$ cat config.mk
export PLATFORM = ihp-sg13g2
export DESIGN_NAME = store_narrow_rmw
export DESIGN_NICKNAME = d
export VERILOG_FILES = /design/src/rtl/store_narrow_rmw_pkg.sv /design/src/rtl/store_lane_merge.sv /design/src/rtl/store_narrow_rmw.sv
export SDC_FILE = /design/constraint.sdc
export NUM_CORES = 1
export LEC_CHECK = 0
export BUFFER_PORTS_ARGS = -buffer_cell sg13g2_buf_2
export CAP_MARGIN = 20
export CORE_ASPECT_RATIO = 1.5
export CORE_UTILIZATION = 57
export DETAILED_ROUTE_END_ITERATION = 10
export PLACE_DENSITY_LB_ADDON = 0.1
export SYNTH_ARGS = -nofsm -noshare
export SYNTH_HDL_FRONTEND = slang
export SYNTH_SLANG_ARGS = --single-unit
$ cat constraint.sdc
create_clock -name clk -period 2.1 [get_ports clk]
set_input_delay 0.105 -clock clk [delete_from_list [all_inputs] [get_ports clk]]
set_output_delay 0.105 -clock clk [all_outputs]
set_load 0.05 [all_outputs]
$ cat src/rtl/store_narrow_rmw_pkg.sv
// store_narrow_rmw_pkg
//   Shared definitions for the narrowing store unit: size codes, FSM state
//   encodings and the alignment check that the load unit also uses.
package store_narrow_rmw_pkg;

    // Access size codes as carried on req_size.
    typedef enum logic [1:0] {
        SZ_BYTE = 2'b00,
        SZ_HALF = 2'b01,
        SZ_WORD = 2'b10,
        SZ_ILL  = 2'b11
    } size_e;

    typedef enum logic [2:0] {
        StIdle  = 3'd0,
        StRead  = 3'd1,
        StMerge = 3'd2,
        StWrite = 3'd3,
        StErr   = 3'd4
    } state_e;

    // True for any access that cannot be performed: the illegal size code, a
    // half on an odd byte, or a word off a 4-byte boundary.
    function automatic logic is_misaligned(input logic [1:0] size, input logic [1:0] offset);
        logic bad;
        case (size_e'(size))
            SZ_BYTE: bad = 1'b0;
            SZ_HALF: bad = offset[0];
            SZ_WORD: bad = |offset;
            default: bad = 1'b1;
        endcase
        return bad;
    endfunction

endpackage

$ cat src/rtl/store_lane_merge.sv
// store_lane_merge
//   Combinational lane inserter: places the low byte/half/word of i_data into
//   the addressed lanes of i_old_word (little-endian, lane 0 = bits 7:0).
// Ports:
//   i_old_word  32  word currently held in memory
//   i_data      32  register value; only the low byte/half/word is used
//   i_size       2  size code (see store_narrow_rmw_pkg::size_e)
//   i_offset     2  byte offset within the word
//   o_merged    32  merged word
//   o_be         4  lanes replaced
module store_lane_merge
    import store_narrow_rmw_pkg::*;
(
    input  logic [31:0] i_old_word,
    input  logic [31:0] i_data,
    input  logic [1:0]  i_size,
    input  logic [1:0]  i_offset,
    output logic [31:0] o_merged,
    output logic [3:0]  o_be
);

    always_comb begin
        o_merged = i_old_word;
        o_be     = 4'b0000;
        case (size_e'(i_size))
            SZ_BYTE: begin
                o_merged[{i_offset, 3'b000} +: 8] = i_data[7:0];
                o_be = 4'b0001 << i_offset;
            end
            SZ_HALF: begin
                if (i_offset[1]) begin
                    o_merged[31:16] = i_data[15:0];
                    o_be = 4'b1100;
                end else begin
                    o_merged[15:0] = i_data[15:0];
                    o_be = 4'b0011;
                end
            end
            SZ_WORD: begin
                o_merged = i_data;
                o_be     = 4'b1111;
            end
            default: begin
                o_merged = i_old_word;
                o_be     = 4'b0000;
            end
        endcase
    end

endmodule

$ cat src/rtl/store_narrow_rmw.sv
// store_narrow_rmw
//   Narrowing store unit. Word stores are written straight to the data memory;
//   byte/half stores read the word, merge the new lanes and write it back.
//   Misaligned or illegal requests complete with a done+err pulse and no access.
// Ports:
//   clk, reset            clock; synchronous active-high reset
//   req_valid/req_ready   request handshake (ready only while idle)
//   req_addr/data/size    byte address, register value, size code
//   mem_re/mem_we         single-cycle read / write strobes to the DM
//   mem_addr              DM word address (req_addr[ADDR_W+1:2])
//   mem_wdata/mem_be      full merged word and modified lanes (zero outside write)
//   mem_rdata             DM read data, valid the cycle after mem_re
//   done/err              completion pulse; err marks a rejected request
module store_narrow_rmw
    import store_narrow_rmw_pkg::*;
#(
    parameter int unsigned ADDR_W = 10
) (
    input  logic              clk,
    input  logic              reset,
    input  logic              req_valid,
    output logic              req_ready,
    input  logic [31:0]       req_addr,
    input  logic [31:0]       req_data,
    input  logic [1:0]        req_size,
    output logic              mem_re,
    output logic              mem_we,
    output logic [ADDR_W-1:0] mem_addr,
    output logic [31:0]       mem_wdata,
    input  logic [31:0]       mem_rdata,
    output logic [3:0]        mem_be,
    output logic              done,
    output logic              err
);

    state_e            r_state;
    state_e            w_state_next;
    logic [ADDR_W+1:0] r_addr;
    logic [31:0]       r_data;
    size_e             r_size;
    logic [31:0]       r_merged;
    logic [31:0]       w_merged;
    logic [3:0]        w_be;
    logic              w_xfer;
    logic              w_unused_addr;

    // Address bits above the DM range are deliberately ignored.
    assign w_unused_addr = ^req_addr[31:ADDR_W+2];

    assign w_xfer = req_valid && (r_state == StIdle);

    store_lane_merge u_merge (
        .i_old_word (mem_rdata),
        .i_data     (r_data),
        .i_size     (r_size),
        .i_offset   (r_addr[1:0]),
        .o_merged   (w_merged),
        .o_be       (w_be)
    );

    always_ff @(posedge clk) begin
        if (reset) begin
            r_state  <= StIdle;
            r_addr   <= '0;
            r_data   <= '0;
            r_size   <= SZ_BYTE;
            r_merged <= '0;
        end else begin
            r_state <= w_state_next;
            if (w_xfer) begin
                r_addr   <= req_addr[ADDR_W+1:0];
                r_data   <= req_data;
                r_size   <= size_e'(req_size);
                // A word store writes the raw value; sub-word stores overwrite
                // this with the merged word in MERGE.
                r_merged <= req_data;
            end else if (r_state == StMerge) begin
                r_merged <= w_merged;
            end
        end
    end

    always_comb begin
        w_state_next = r_state;
        req_ready    = 1'b0;
        mem_re       = 1'b0;
        mem_we       = 1'b0;
        mem_addr     = '0;
        mem_wdata    = '0;
        mem_be       = 4'b0000;
        done         = 1'b0;
        err          = 1'b0;
        case (r_state)
            StIdle: begin
                req_ready = 1'b1;
                if (req_valid) begin
                    if (is_misaligned(req_size, req_addr[1:0])) begin
                        w_state_next = StErr;
                    end else if (req_size == SZ_WORD) begin
                        w_state_next = StWrite;
                    end else begin
                        w_state_next = StRead;
                    end
                end
            end
            StRead: begin
                mem_re       = 1'b1;
                mem_addr     = r_addr[ADDR_W+1:2];
                w_state_next = StMerge;
            end
            StMerge: begin
                w_state_next = StWrite;
            end
            StWrite: begin
                mem_we       = 1'b1;
                mem_addr     = r_addr[ADDR_W+1:2];
                mem_wdata    = r_merged;
                mem_be       = w_be;
                done         = 1'b1;
                w_state_next = StIdle;
            end
            StErr: begin
                done         = 1'b1;
                err          = 1'b1;
                w_state_next = StIdle;
            end
            default: begin
                w_state_next = StIdle;
            end
        endcase
    end

endmodule
# Word level (Yosys, flattened, before mapping)
# Cells that the tools add are included.
dict set report classes {
  addsub 1
  reduce_logical 8
  eq_ne 9
  n_mux 23
  n_shift 3
}
# op n
set ops {}
lappend ops {{$mux 32} 3}
lappend ops {{$pmux 32 s3} 1}
lappend ops {{$bwmux 32} 1}
lappend ops {{$mux 16} 2}
lappend ops {{$shift 8x7->32 const A} 1}
lappend ops {{$shiftx 8x7->32} 1}
lappend ops {{$pmux 4 s3} 1}
lappend ops {{$mux 10} 1}
lappend ops {{$pmux 3 s3} 1}
lappend ops {{$mux 4} 2}
lappend ops {{$mux 1} 7}
lappend ops {{$neg 5->7} 1}
lappend ops {{$eq 3x2->1 const B} 2}
lappend ops {{$mux 3} 2}
lappend ops {{$reduce_or 2->1} 3}
lappend ops {{$eq 2x1->1 const B} 2}
lappend ops {{$eq 2x2->1 const B} 2}
lappend ops {{$logic_not 2->1} 2}
lappend ops {{$shl 1x2->4 const A} 1}
lappend ops {{$eq 3x1->1 const B} 1}
lappend ops {{$eq 3x3->1 const B} 1}
lappend ops {{$logic_not 3->1} 1}
lappend ops {{$pmux 1 s3} 1}
lappend ops {{$mux 2} 1}
lappend ops {{other kinds (3)} 3}
dict set report word_totals {
  reg_bits 81
  elab_cells 49
}

# Longest topological paths before layout
# Gate-level depths: netlist of run 1.
dict set report depth {
  depth_word 7
  mapped_depth 9
  ltp_nobuf 4
}

# Cells and area by module
# Synthesis of run 1 repeated with hierarchy kept, for this count alone.
dict set report hier_totals {
  hier_cells 642
  hier_area_um2 9417.9
}
# mod area_per_inst_um2 cells_per_inst n_inst
set modules_own_cells {}
lappend modules_own_cells {store_narrow_rmw 8083.2 510 1}
lappend modules_own_cells {store_lane_merge 1334.8 132 1}

# Worst setup path before layout of run 1
# OpenSTA, ideal clock, no wires.
dict set report synth_path {
  path_kind {reg2out}
  start {register r_size[1]}
  end {output port mem_be[0]}
  arrival_ns 1.104
  path_buffers 4
  stages_incl_launch_ff 7
  t_required_ns 1.995
  path_slack_ns 0.891
  cell_sequence {dfrbpq_1 -> buf_8 -> buf_4 -> buf_4 -> buf_4 -> a21oi_1 -> nor3_1}
}
dict set report synth_between {
  elab_chain_cells 3
}
# element line_no
set synth_lines {}
lappend synth_lines {{start, declared} store_narrow_rmw.sv:40} ;# size_e r_size;
lappend synth_lines {{start signal, assigned} store_narrow_rmw.sv:73} ;# r_size <= size_e'(req_size);
lappend synth_lines {{$eq 2x2->1 (tied with other cells)} store_lane_merge.sv:25} ;# case (size_e'(i_size))
lappend synth_lines {{$pmux 4 s3 *} store_lane_merge.sv:25}
lappend synth_lines {{$mux 4 *} store_narrow_rmw.sv:93} ;# case (r_state)
lappend synth_lines {{end, declared} store_narrow_rmw.sv:31} ;# output logic [3:0] mem_be,
# Mark *: on every way between the ends. The rest lies on a longest branch, timed or not.

# Final worst setup path of run 1
dict set report layout_path {
  start {register r_state[0]}
  end {output port mem_wdata[7]}
}
dict set report layout_between {
  elab_chain_cells 2
}
# element line_no
set layout_lines {}
lappend layout_lines {{start, declared} store_narrow_rmw.sv:36} ;# state_e r_state;
lappend layout_lines {{start signal, assigned} store_narrow_rmw.sv:63} ;# r_state <= StIdle;
lappend layout_lines {{start signal, assigned} store_narrow_rmw.sv:69} ;# r_state <= w_state_next;
lappend layout_lines {{$eq 3x2->1} store_narrow_rmw.sv:93}
lappend layout_lines {{$mux 32} store_narrow_rmw.sv:93}
lappend layout_lines {{end, declared} store_narrow_rmw.sv:29} ;# output logic [31:0] mem_wdata,
# No other way between the ends.

==> flow_metrics.env, run 1 <==
export IMPL_start_util_pct=57.8
export IMPL_startpoint="r_state[0]"
export IMPL_total_power_mw=4.76
export IMPL_cts_made_buffers=17
export IMPL_worstMarginPinSlew_ns=0.343
export IMPL_htree_num_levels=4
export IMPL_synth_cells=660
export IMPL_ant_nets=0
export IMPL_p_comb_share_pct=15.0
export IMPL_die_y_microns=199
export IMPL_syn_area_sq_um=10200
export IMPL_rows=43
export IMPL_critPathRequiredTime_ns=2.00
export IMPL_crit_arrival_ns=1.60
export IMPL_cts_resized=0
export IMPL_drive_gt1_share_pct=28.4
export IMPL_ys_flop_type="dfrbpq_1"
export IMPL_post_drt_wl_per_cell_microns=26.6
export IMPL_max_slew_margin_rel_pct=86.3
export IMPL_grt_max_degree=17
export IMPL_min_delay_start="mem_rdata[5]"
export IMPL_crit_path_cell_trace="nor2b_2 > nand2_2 > inv_2 > buf_1 > and2_1 > buf_2"
export IMPL_crit_type="reg2out"
export IMPL_fin_crit_ns=1.71
export IMPL_hpwl_microns=20100
export IMPL_ys_top_cells_by_count="dfrbpq_1 (81), nand2_2 (70), and2_1 (56), nand2_1 (56), o21ai_1 (46)"
export IMPL_leakagePower_nw=376
export IMPL_rsz0062_at_grt="false"
export IMPL_antenna_found_initial=0
export IMPL_clock_latency_ns=0.30
export IMPL_fp_dieW_microns=144
export IMPL_fin_area_sq_um=13100
export IMPL_p_clk_share_pct=35.6
export IMPL_cts_sinks=81
export IMPL_grt_pass1_wl_microns=39500
export IMPL_r2r_start="r_size[1]"
export IMPL_yosysTopAreaCell="dfrbpq_1"
export IMPL_fmax_mhz=586
export IMPL_antennaDiodeCount=0
export IMPL_grt_overflow=0
export IMPL_hp_class="in2reg"
export IMPL_max_vdd_ir_drop_mv=4.52
export IMPL_placed_area_sq_um=11500
export IMPL_path_clk_slew_ns=0.03
export IMPL_p_per_area_nw_per_um2=364
export IMPL_setup_tns_ns=0
export IMPL_netlist_top_cells_area="dfrbpq_1 (39%), nand2_2 (7.4%), a21oi_2 (6.0%)"
export IMPL_r2r_cells=7
export IMPL_p_int_mw=3.72
export IMPL_status="complete, but fails checks"
export IMPL_gp_congestion=0.570
export IMPL_max_cap_violations=0
export IMPL_synth_cell_type_count=33
export IMPL_finalSetupViolations=0
export IMPL_skew_ns=0.00670
export IMPL_power_switching_mw=1.04
export IMPL_finalCritPeriodShare_pct=81.3
export IMPL_nWellTaps=0
export IMPL_cts_tree="done"
export IMPL_io_buffer_count=131
export IMPL_fin_nets=1047
export IMPL_critPathSlowestCell="nor2b_2"
export IMPL_pwr_share_seq_pct=49.4
export IMPL_drt_total_wl_microns=25500
export IMPL_cts_hold_buffers=47
export IMPL_hold_violations=0
export IMPL_grt_pass1_vias=5668
export IMPL_cp_top_family="simple AND/OR/NAND/NOR gates"
export IMPL_vias=5633
export IMPL_critPathMaxFanout=8
export IMPL_violations="fanout limit"
export IMPL_startpoint_type="register"
export IMPL_cp_depth=6
export IMPL_synth_top_area_share_pct=38.8
export IMPL_rrSetupSlack_ns=0.59
export IMPL_area_growth_syn_to_layout_pct=27.8
export IMPL_reg2reg_to="r_merged[3]"
export IMPL_synth_seq_cells=81
export IMPL_root_buffer="buf_8"
export IMPL_synth_area_per_cell_sq_um=15.5
export IMPL_dr_pass1_iters=5
export IMPL_routed_via_density=5.87
export IMPL_crit_path_end_kind="output pin"
export IMPL_die_area_sq_um=28800
export IMPL_crit_end="mem_wdata[7]"
export IMPL_slew_viol_final=0
export IMPL_synth_warnings=1
export IMPL_drc=0
export IMPL_clk_path_buf_depth=2
export IMPL_track_usage_pct=12.3
export IMPL_post_cts_setup_buffers=0
export IMPL_crit_buf_inv=3
export IMPL_final_fill_count=851
export IMPL_drtIter0Drc=484
export IMPL_fanout_violations=1
export IMPL_coreArea_sq_um=17700
export IMPL_postLayoutCoreUtil_pct=73.8
export IMPL_yosysMostFrequentCell="dfrbpq_1"
export IMPL_cpPeakStageDelay_ns=0.28
export IMPL_synth_seq_area_share_pct=38.8
export IMPL_ios=152
export IMPL_switching_share_pct=21.8
## cells in the final DEF, fill, tap and decap left out
master,instances
buf_1,69
and2_1,56
nor2b_1,10
a21oi_2,42
nand4_1,1
tiehi,81
nor3_2,1
nand3b_1,19
dfrbpq_1,81
nand2b_1,15
a21oi_1,45
inv_1,43
buf_2,135
mux2_1,3
inv_2,2
buf_8,1
a21o_1,8
and3_1,1
nor2b_2,1
nor2_1,10
nor4_1,10
nand2_1,56
nand3_1,13
nor2_2,4
nand2_2,70
o21ai_1,46
or3_1,4
buf_16,16
a221oi_1,39
dlygate4sd3_1,47
nor3_1,12
a22oi_1,5
or2_1,13
## power groups by stage
stage / combinational [mW] / sequential [mW] / clock [mW]
final: 0.714 / 2.35 / 1.70
after global routing: 0.780 / 2.36 / 1.78
after CTS: 0.703 / 2.35 / 1.72
after detailed placement: 0.646 / 2.37 / 0
after global placement: 0.626 / 2.36 / 0
after floorplan: 0.572 / 2.33 / 0
## how the worst min path moves through the flow
stage	cells after the start	slack, ns	end
after floorplan	2	0.20	r_merged[17]
after global placement	2	0.27	r_merged[13]
after detailed placement	2	0.28	r_merged[11]
after CTS	3	0.01	r_merged[5]
after global routing	3	0.03	r_merged[5]
final	3	0.05	r_merged[5]
## metal layers
layer | up-vias | track usage, % | wire length [microns]
Metal1 | 2836 | - | -
Metal3 | 267 | 17.1 | 10300
Metal4 | 4 | 0.440 | 1760
Metal5 | - | 0 | 42
Metal2 | 2526 | 34.1 | 13500
## registers in the layout, summed over array words and instances (netlist names)
name and flops:
r_data 32, r_merged 32, r_addr 12, r_state 3, r_size 2
## cell type report
type | count | area [sq um] | share of cell area, %
multi-input cells | 484 | 5030 | 38.5
flip-flops and latches | 81 | 3970 | 30.3
repair buffers | 251 | 2490 | 19.1
clock buffers | 17 | 749 | 5.73
tie cells | 81 | 588 | 4.50
inverters | 30 | 167 | 1.28
clock inverters | 15 | 81.6 | 0.624
## worst register-to-register path: stages, from the launching register on
cell and delay (ns):
dfrbpq_1 0.18, buf_1 0.17, buf_1 0.21, buf_1 0.19
buf_1 0.14, buf_1 0.18, a21oi_1 0.12, a221oi_1 0.16
## cells by family (layout without fill, tap and decap cells)
logic type	Yosys count	in the layout	synth area share, %
DFF	81	81	38.8
other	1	81	0.0709
buffers and inverters	94	313	12.0
and+or+nand+nor	296	296	27.5
muxes	3	3	0.532
AOI/OAI and AO/OA	185	185	21.1
## per-stage QoR
stage                     instances  hold slack [ns]  setup WS [ns]
after global routing            959           0.0290          0.265
after CTS                       959           0.0111          0.383
after floorplan                 740            0.201          0.891
after global placement          880            0.272          0.694
after detailed placement        880            0.275          0.623
final                           959           0.0486          0.392
(Power assumes the default switching activity.)
==> inputs of run 2 (changes only) <==
Settings changed: ABC_AREA set to 1, CORE_UTILIZATION 57 to 54.
Clock period 2.1 ns to 1.65 ns, I/O delays scaled along.
==> run 2 against run 1 <==
Critical path type unchanged. The flow still finishes with violations (fanout limit). Routed wire length decreased by 13%. Non-clock buffer count decreased by 4. Largest power group unchanged. Total power up 29%. Worst hold slack worse by 0.027 ns. Register-to-register slack lost 0.31 ns. Count of clock-buffer cells in the layout unchanged. Highest routed layer unchanged. Via count down 7.0%. Worst setup slack got worse by 0.24 ns.
==> flow_metrics.env, run 2 <==
export IMPL_skew_ns=0.00548
export IMPL_fp_dieW_microns=140
export IMPL_cts_tree="done"
export IMPL_die_y_microns=193
export IMPL_synth_cells=635
export IMPL_synth_warnings=1
export IMPL_htree_num_levels=4
export IMPL_synth_seq_cells=81
export IMPL_synth_seq_area_share_pct=44.3
export IMPL_grt_max_degree=17
export IMPL_final_common_cell="buf_2"
export IMPL_metal4_length_microns=1320
export IMPL_hp_class="in2reg"
export IMPL_clock_latency_ns=0.30
export IMPL_fin_crit_ns=1.49
export IMPL_max_slew_margin_rel_pct=81.9
export IMPL_violations="fanout limit"
export IMPL_die_area_sq_um=27000
export IMPL_synth_area_per_cell_sq_um=14.1
export IMPL_fin_cells=955
export IMPL_yosysTopAreaCell="dfrbpq_1"
export IMPL_coreArea_sq_um=16200
export IMPL_max_vdd_ir_drop_mv=8.11
export IMPL_finalSetupViolations=0
export IMPL_dr_pass1_iters=5
export IMPL_crit_type="reg2out"
export IMPL_critPathMaxFanout=8
export IMPL_worstMarginPinSlew_ns=0.453
export IMPL_area_growth_syn_to_layout_pct=35.9
export IMPL_clk_path_buf_depth=2
export IMPL_grt_overflow=0
export IMPL_drive_gt1_share_pct=20.8
export IMPL_grt_pass1_wl_microns=33700
export IMPL_drt_total_wl_microns=22100
export IMPL_fanout_violations=1
export IMPL_status="complete, but fails checks"
export IMPL_track_usage_pct=11.3
export IMPL_post_drt_wl_per_cell_microns=23.2
export IMPL_antennaDiodeCount=0
export IMPL_drc=0
export IMPL_setup_tns_ns=0
export IMPL_vias=5240
export IMPL_p_per_area_nw_per_um2=504
export IMPL_root_buffer="buf_8"
export IMPL_drtIter0Drc=277
export IMPL_routed_via_density=5.49
export IMPL_crit_arrival_ns=1.41
export IMPL_critPathRequiredTime_ns=1.57
export IMPL_nWellTaps=0
export IMPL_grt_pass1_vias=5116
export IMPL_rows=41
export IMPL_slew_viol_final=0
export IMPL_crit_path_end_kind="output pin"
export IMPL_fmax_mhz=670
export IMPL_syn_area_sq_um=8960
export IMPL_wl_metal2_microns=11900
export IMPL_io_buffer_count=131
export IMPL_synth_top_area_share_pct=44.3
export IMPL_rsz0062_at_grt="false"
export IMPL_place_inst=875
export IMPL_startpoint_type="register"
export IMPL_synth_cell_type_count=27
export IMPL_cts_sinks=81
export IMPL_hpwl_microns=17200
export IMPL_hold_slack_ns=0.0214
export IMPL_finalCritPeriodShare_pct=90.5
export IMPL_antenna_found_initial=0
export IMPL_netlist_top_cells_area="dfrbpq_1 (44%), a21oi_1 (12%), nand2_1 (9.6%)"
export IMPL_ant_nets=0
export IMPL_cts_made_buffers=17
export IMPL_ys_top_cells_by_count="nand2_1 (119), a21oi_1 (116), dfrbpq_1 (81)"
export IMPL_fin_nets=1043
export IMPL_layout_common_cells="buf_2 (133), nand2_1 (119), a21oi_1 (116)"
export IMPL_ios=152
export IMPL_fin_area_sq_um=12200
export IMPL_leakagePower_nw=332
export IMPL_path_clk_slew_ns=0.03
export IMPL_hold_violations=0
export IMPL_start_util_pct=55.3
export IMPL_route_metal3_wl_microns=8850
export IMPL_gp_congestion=0.557
export IMPL_top_regs="r_data x32, r_merged x32, r_addr x12"
export IMPL_yosysMostFrequentCell="nand2_1"
export IMPL_ys_flop_type="dfrbpq_1"
export IMPL_placed_area_sq_um=10600
export IMPL_max_cap_violations=0
run 2: changes by cell type in the layout (fill, tap and decap cells not counted), sizes merged, moves of 14 or more:
cell,previous run,this run
a21oi,87,125
a221oi,39,0
and2,56,2
nand2b,15,1
nand3b,19,0
nor2,14,66
nor2b,11,48
run 2: layer usage:
metal / share of wire [%] / global-route usage [%]
Metal5: 0.12 / 0
Metal4: 6.0 / 0.971
Metal2: 54 / 30.7
Metal3: 40 / 15.5
run 2: timing repair:
item                       CTS  global route
hold endpoints to repair    48             0
resized for setup            0             1
setup endpoints to repair    0             9
setup buffers                0             6
hold buffers                42             0
run 2: worst paths after layout:
| path | from | to | slack [ns] | cells after the start |
|---|---|---|---|---|
| setup reg to reg | r_state[2] | r_merged[2] | 0.28 | 6 |
| hold / removal | req_data[30] | r_data[30] | 0.02 | 3 |
| setup / recovery | r_state[0] | mem_wdata[29] | 0.16 | 9 |
| hold reg to reg | r_addr[8] | r_addr[8] | 0.29 | 2 |
run 2: cell type report:
cell class | instances | area (sq um)
clock buffer | 17 | 749
clock inverter | 15 | 81.6
timing repair buffer | 247 | 2460
inverter | 40 | 254
sequential | 81 | 3970
multi-input combinational | 474 | 4080
tie | 81 | 588
fill | 770 | 4040
run 2: logic make-up after synthesis:
group / synth area share (%)
compound gates: 19.2
other cells: 0.0810
buf+inv: 10.1
simple gates: 26.3
flops: 44.3
run 2: worst max-delay path, cell delays in order (launching register included):
cell	delay, ns
dfrbpq_1	0.22
inv_1	0.06
nor2_1	0.06
inv_1	0.09
nor2_1	0.11
inv_2	0.06
buf_4	0.11
buf_1	0.14
nor2b_1	0.10
buf_4	0.15
run 2: power by group:
| part | total [mW] | internal (mW) | switching (mW) |
|---|---|---|---|
| clock network | 2.15 | 1.48 | 0.671 |
| logic | 0.987 | 0.393 | 0.594 |
| registers | 3.01 | 2.93 | 0.0763 |
run 2: per-stage QoR:
step | worst slack [ns] | utilization (%) | total power, mW
after floorplan | 0.227 | - | 3.73
after global placement | 0.329 | 65.4 | 3.91
after detailed placement | 0.315 | 65.4 | 3.93
after CTS | 0.0411 | 74.8 | 6.15
after global routing | 0.0600 | 75.1 | 6.36
final | 0.157 | 75.1 | 6.14
==> inputs of run 3 (changes only) <==
Settings changed: SYNTH_HIERARCHICAL set to 1, TNS_END_PERCENT set to 30.
==> run 3 against run 2 <==
The run still ends with fanout limit unresolved. Worst hold slack got worse by 0.0091 ns. Count of clock-buffer cells in the layout unchanged. Clock skew increased by 0.0012 ns. Via count increased by 2.3%. Largest cell class unchanged. Largest power group unchanged.
==> flow_metrics.env, run 3 <==
export IMPL_crit_path_end_kind="output pin"
export IMPL_total_power_mw=6.03
export IMPL_synth_area_per_cell_sq_um=12.8
export IMPL_r2r_cells=7
export IMPL_vias=5359
export IMPL_p_int_mw=4.73
export IMPL_drc=0
export IMPL_post_drt_wl_per_cell_microns=21.3
export IMPL_hold_depth=3
export IMPL_clk_path_buf_depth=2
export IMPL_antennaDiodeCount=0
export IMPL_cts_tree="done"
export IMPL_drive_gt1_share_pct=16.6
export IMPL_fin_cells=1018
export IMPL_synth_top_area_share_pct=44.3
export IMPL_slew_viol_final=0
export IMPL_top_regs="r_data x32, r_merged x32, r_addr x12"
export IMPL_path_clk_slew_ns=0.03
export IMPL_gp_congestion=0.532
export IMPL_worstHoldEndpoint="r_merged[25]"
export IMPL_netlist_top_cells_area="dfrbpq_1 (44%), nand2_1 (17%), a21oi_1 (8.8%)"
export IMPL_drt_total_wl_microns=21700
export IMPL_finalCritPeriodShare_pct=93.7
export IMPL_pwr_share_seq_pct=49.2
export IMPL_skew_ns=0.00673
export IMPL_yosysTopAreaCell="dfrbpq_1"
export IMPL_switching_share_pct=21.5
export IMPL_routed_via_density=5.26
export IMPL_synth_seq_cells=81
export IMPL_yosysMostFrequentCell="nand2_1"
export IMPL_critPathSlowestCell="dfrbpq_1"
export IMPL_die_y_microns=193
export IMPL_crit_path_cell_trace="inv_1 > nor2_1 > inv_1 > nor2_1 > inv_2 > buf_4 > buf_2 > nor2b_1 > buf_4"
export IMPL_crit_arrival_ns=1.46
export IMPL_rows=41
export IMPL_fin_nets=1106
export IMPL_p_clk_share_pct=35.5
export IMPL_max_cap_violations=0
export IMPL_grt_max_degree=17
export IMPL_status="complete, but fails checks"
export IMPL_finalSetupViolations=0
export IMPL_synth_warnings=4
export IMPL_ys_flop_type="dfrbpq_1"
export IMPL_grt_pass1_wl_microns=33800
export IMPL_fmax_mhz=647
export IMPL_leakagePower_nw=318
export IMPL_startpoint_type="register"
export IMPL_track_usage_pct=11.2
export IMPL_p_per_area_nw_per_um2=489
export IMPL_synth_cells=702
export IMPL_dr_pass1_iters=4
export IMPL_setup_tns_ns=0
export IMPL_ant_nets=0
export IMPL_cts_sinks=81
export IMPL_fin_crit_ns=1.55
export IMPL_cts_made_buffers=17
export IMPL_max_slew_margin_rel_pct=87.3
export IMPL_p_comb_share_pct=15.2
export IMPL_rsz0062_at_grt="false"
export IMPL_r2r_start="r_state[2]"
export IMPL_drtIter0Drc=310
export IMPL_rrSetupSlack_ns=0.16
export IMPL_reg2reg_to="r_data[28]"
export IMPL_final_common_cell="nand2_1"
export IMPL_io_buffer_count=131
export IMPL_ios=152
export IMPL_cpPeakStageDelay_ns=0.20
export IMPL_ys_top_cells_by_count="nand2_1 (209), a21oi_1 (87), dfrbpq_1 (81)"
export IMPL_hold_violations=0
export IMPL_die_area_sq_um=27000
export IMPL_htree_num_levels=4
export IMPL_root_buffer="buf_8"
export IMPL_synth_cell_type_count=22
export IMPL_crit_type="reg2out"
export IMPL_antenna_found_initial=0
export IMPL_power_switching_mw=1.29
export IMPL_fanout_violations=1
export IMPL_clock_latency_ns=0.29
export IMPL_fp_dieW_microns=140
export IMPL_critPathMaxFanout=8
export IMPL_worstMarginPinSlew_ns=0.318
export IMPL_violations="fanout limit"
export IMPL_grt_pass1_vias=5257
export IMPL_place_inst=943
export IMPL_grt_overflow=0
export IMPL_syn_area_sq_um=8960
export IMPL_start_util_pct=55.3
export IMPL_hp_class="in2reg"
export IMPL_layout_common_cells="nand2_1 (209), buf_2 (133), a21oi_1 (87)"
export IMPL_nWellTaps=0
export IMPL_synth_seq_area_share_pct=44.3
export IMPL_min_delay_start="req_data[25]"
export IMPL_critPathRequiredTime_ns=1.57
export IMPL_hpwl_microns=16900
export IMPL_coreArea_sq_um=16200
export IMPL_area_growth_syn_to_layout_pct=37.4
export IMPL_max_vdd_ir_drop_mv=9.85
==> run 3: worst max-delay path, delay by kind of cell (launching register included) <==
kind                   cells  cell delay (ns)
buffers and inverters      6             0.69
AND/OR/NAND/NOR            3             0.28
flip-flops                 1             0.20
==> run 3: what timing repair did <==
action | in CTS | in global routing
gates resized for setup | 0 | 2
endpoints found under the hold margin | 63 | 1
endpoints found under the setup margin | 0 | 9
setup buffers | 0 | 3
hold buffers | 39 | 1
==> run 3: cell families after synthesis <==
kind of cell / Yosys count / share of synthesized area, %
other: 1 / 0.0810
buffers and inverters: 116 / 10.0
and+or+nand+nor: 367 / 31.7
DFF: 81 / 44.3
AOI/OAI and AO/OA: 137 / 14.0
==> run 3: worst max path at each step <==
stage / start / end / slack (ns) / depth (start not counted)
global placement: r_state[2] / r_merged[1] / 0.33 / 7
floorplan: r_state[0] / mem_wdata[10] / 0.24 / 7
global route: r_state[0] / mem_be[1] / 0.02 / 9
finish: r_state[0] / mem_be[1] / 0.10 / 9
CTS: r_state[0] / mem_wdata[18] / 0.09 / 9
detailed placement: r_state[2] / r_merged[1] / 0.30 / 7
==> run 3: per-stage QoR <==
| stage | cell area [sq um] | utilization, % | setup WS (ns) | hold slack (ns) |
|---|---|---|---|---|
| floorplan | 9550 | - | 0.242 | 0.195 |
| global placement | 10800 | 66.6 | 0.326 | 0.264 |
| detailed placement | 10800 | 66.6 | 0.303 | 0.268 |
| CTS | 12300 | 75.6 | 0.0853 | 0.0000701 |
| global route | 12300 | 76.0 | 0.0161 | 0.00382 |
| finish | 12300 | 76.0 | 0.104 | 0.0123 |
==> run 3: layer usage <==
metal	vias up	wire length, microns	share of wire [%]	GRT usage (%)
Metal3	165	8560	39	15.6
Metal1	2823	-	-	-
Metal5	-	58	0.27	0
Metal4	8	1330	6.1	1.28
Metal2	2363	11800	54	29.7
==> run 3: power by group through the flow <==
| stage | registers (mW) | logic (mW) | clock network [mW] |
|---|---|---|---|
| 6_report | 2.97 | 0.917 | 2.14 |
| 5_1_grt | 2.98 | 1.03 | 2.26 |
| 4_1_cts | 2.97 | 0.898 | 2.17 |
| 3_5_place_dp | 2.99 | 0.832 | 0 |
| 3_3_place_gp | 2.99 | 0.815 | 0 |
| 2_1_floorplan | 2.97 | 0.620 | 0 |
==> run 3: cell type report <==
| cell class | instances | area, sq um |
|---|---|---|
| Multi-Input combinational cell | 504 | 4090 |
| Sequential cell | 81 | 3970 |
| Fill cell | 780 | 3900 |
| Timing Repair Buffer | 246 | 2420 |
| Clock buffer | 17 | 749 |
| Tie cell | 81 | 588 |
| Inverter | 74 | 419 |
| Clock inverter | 15 | 81.6 |
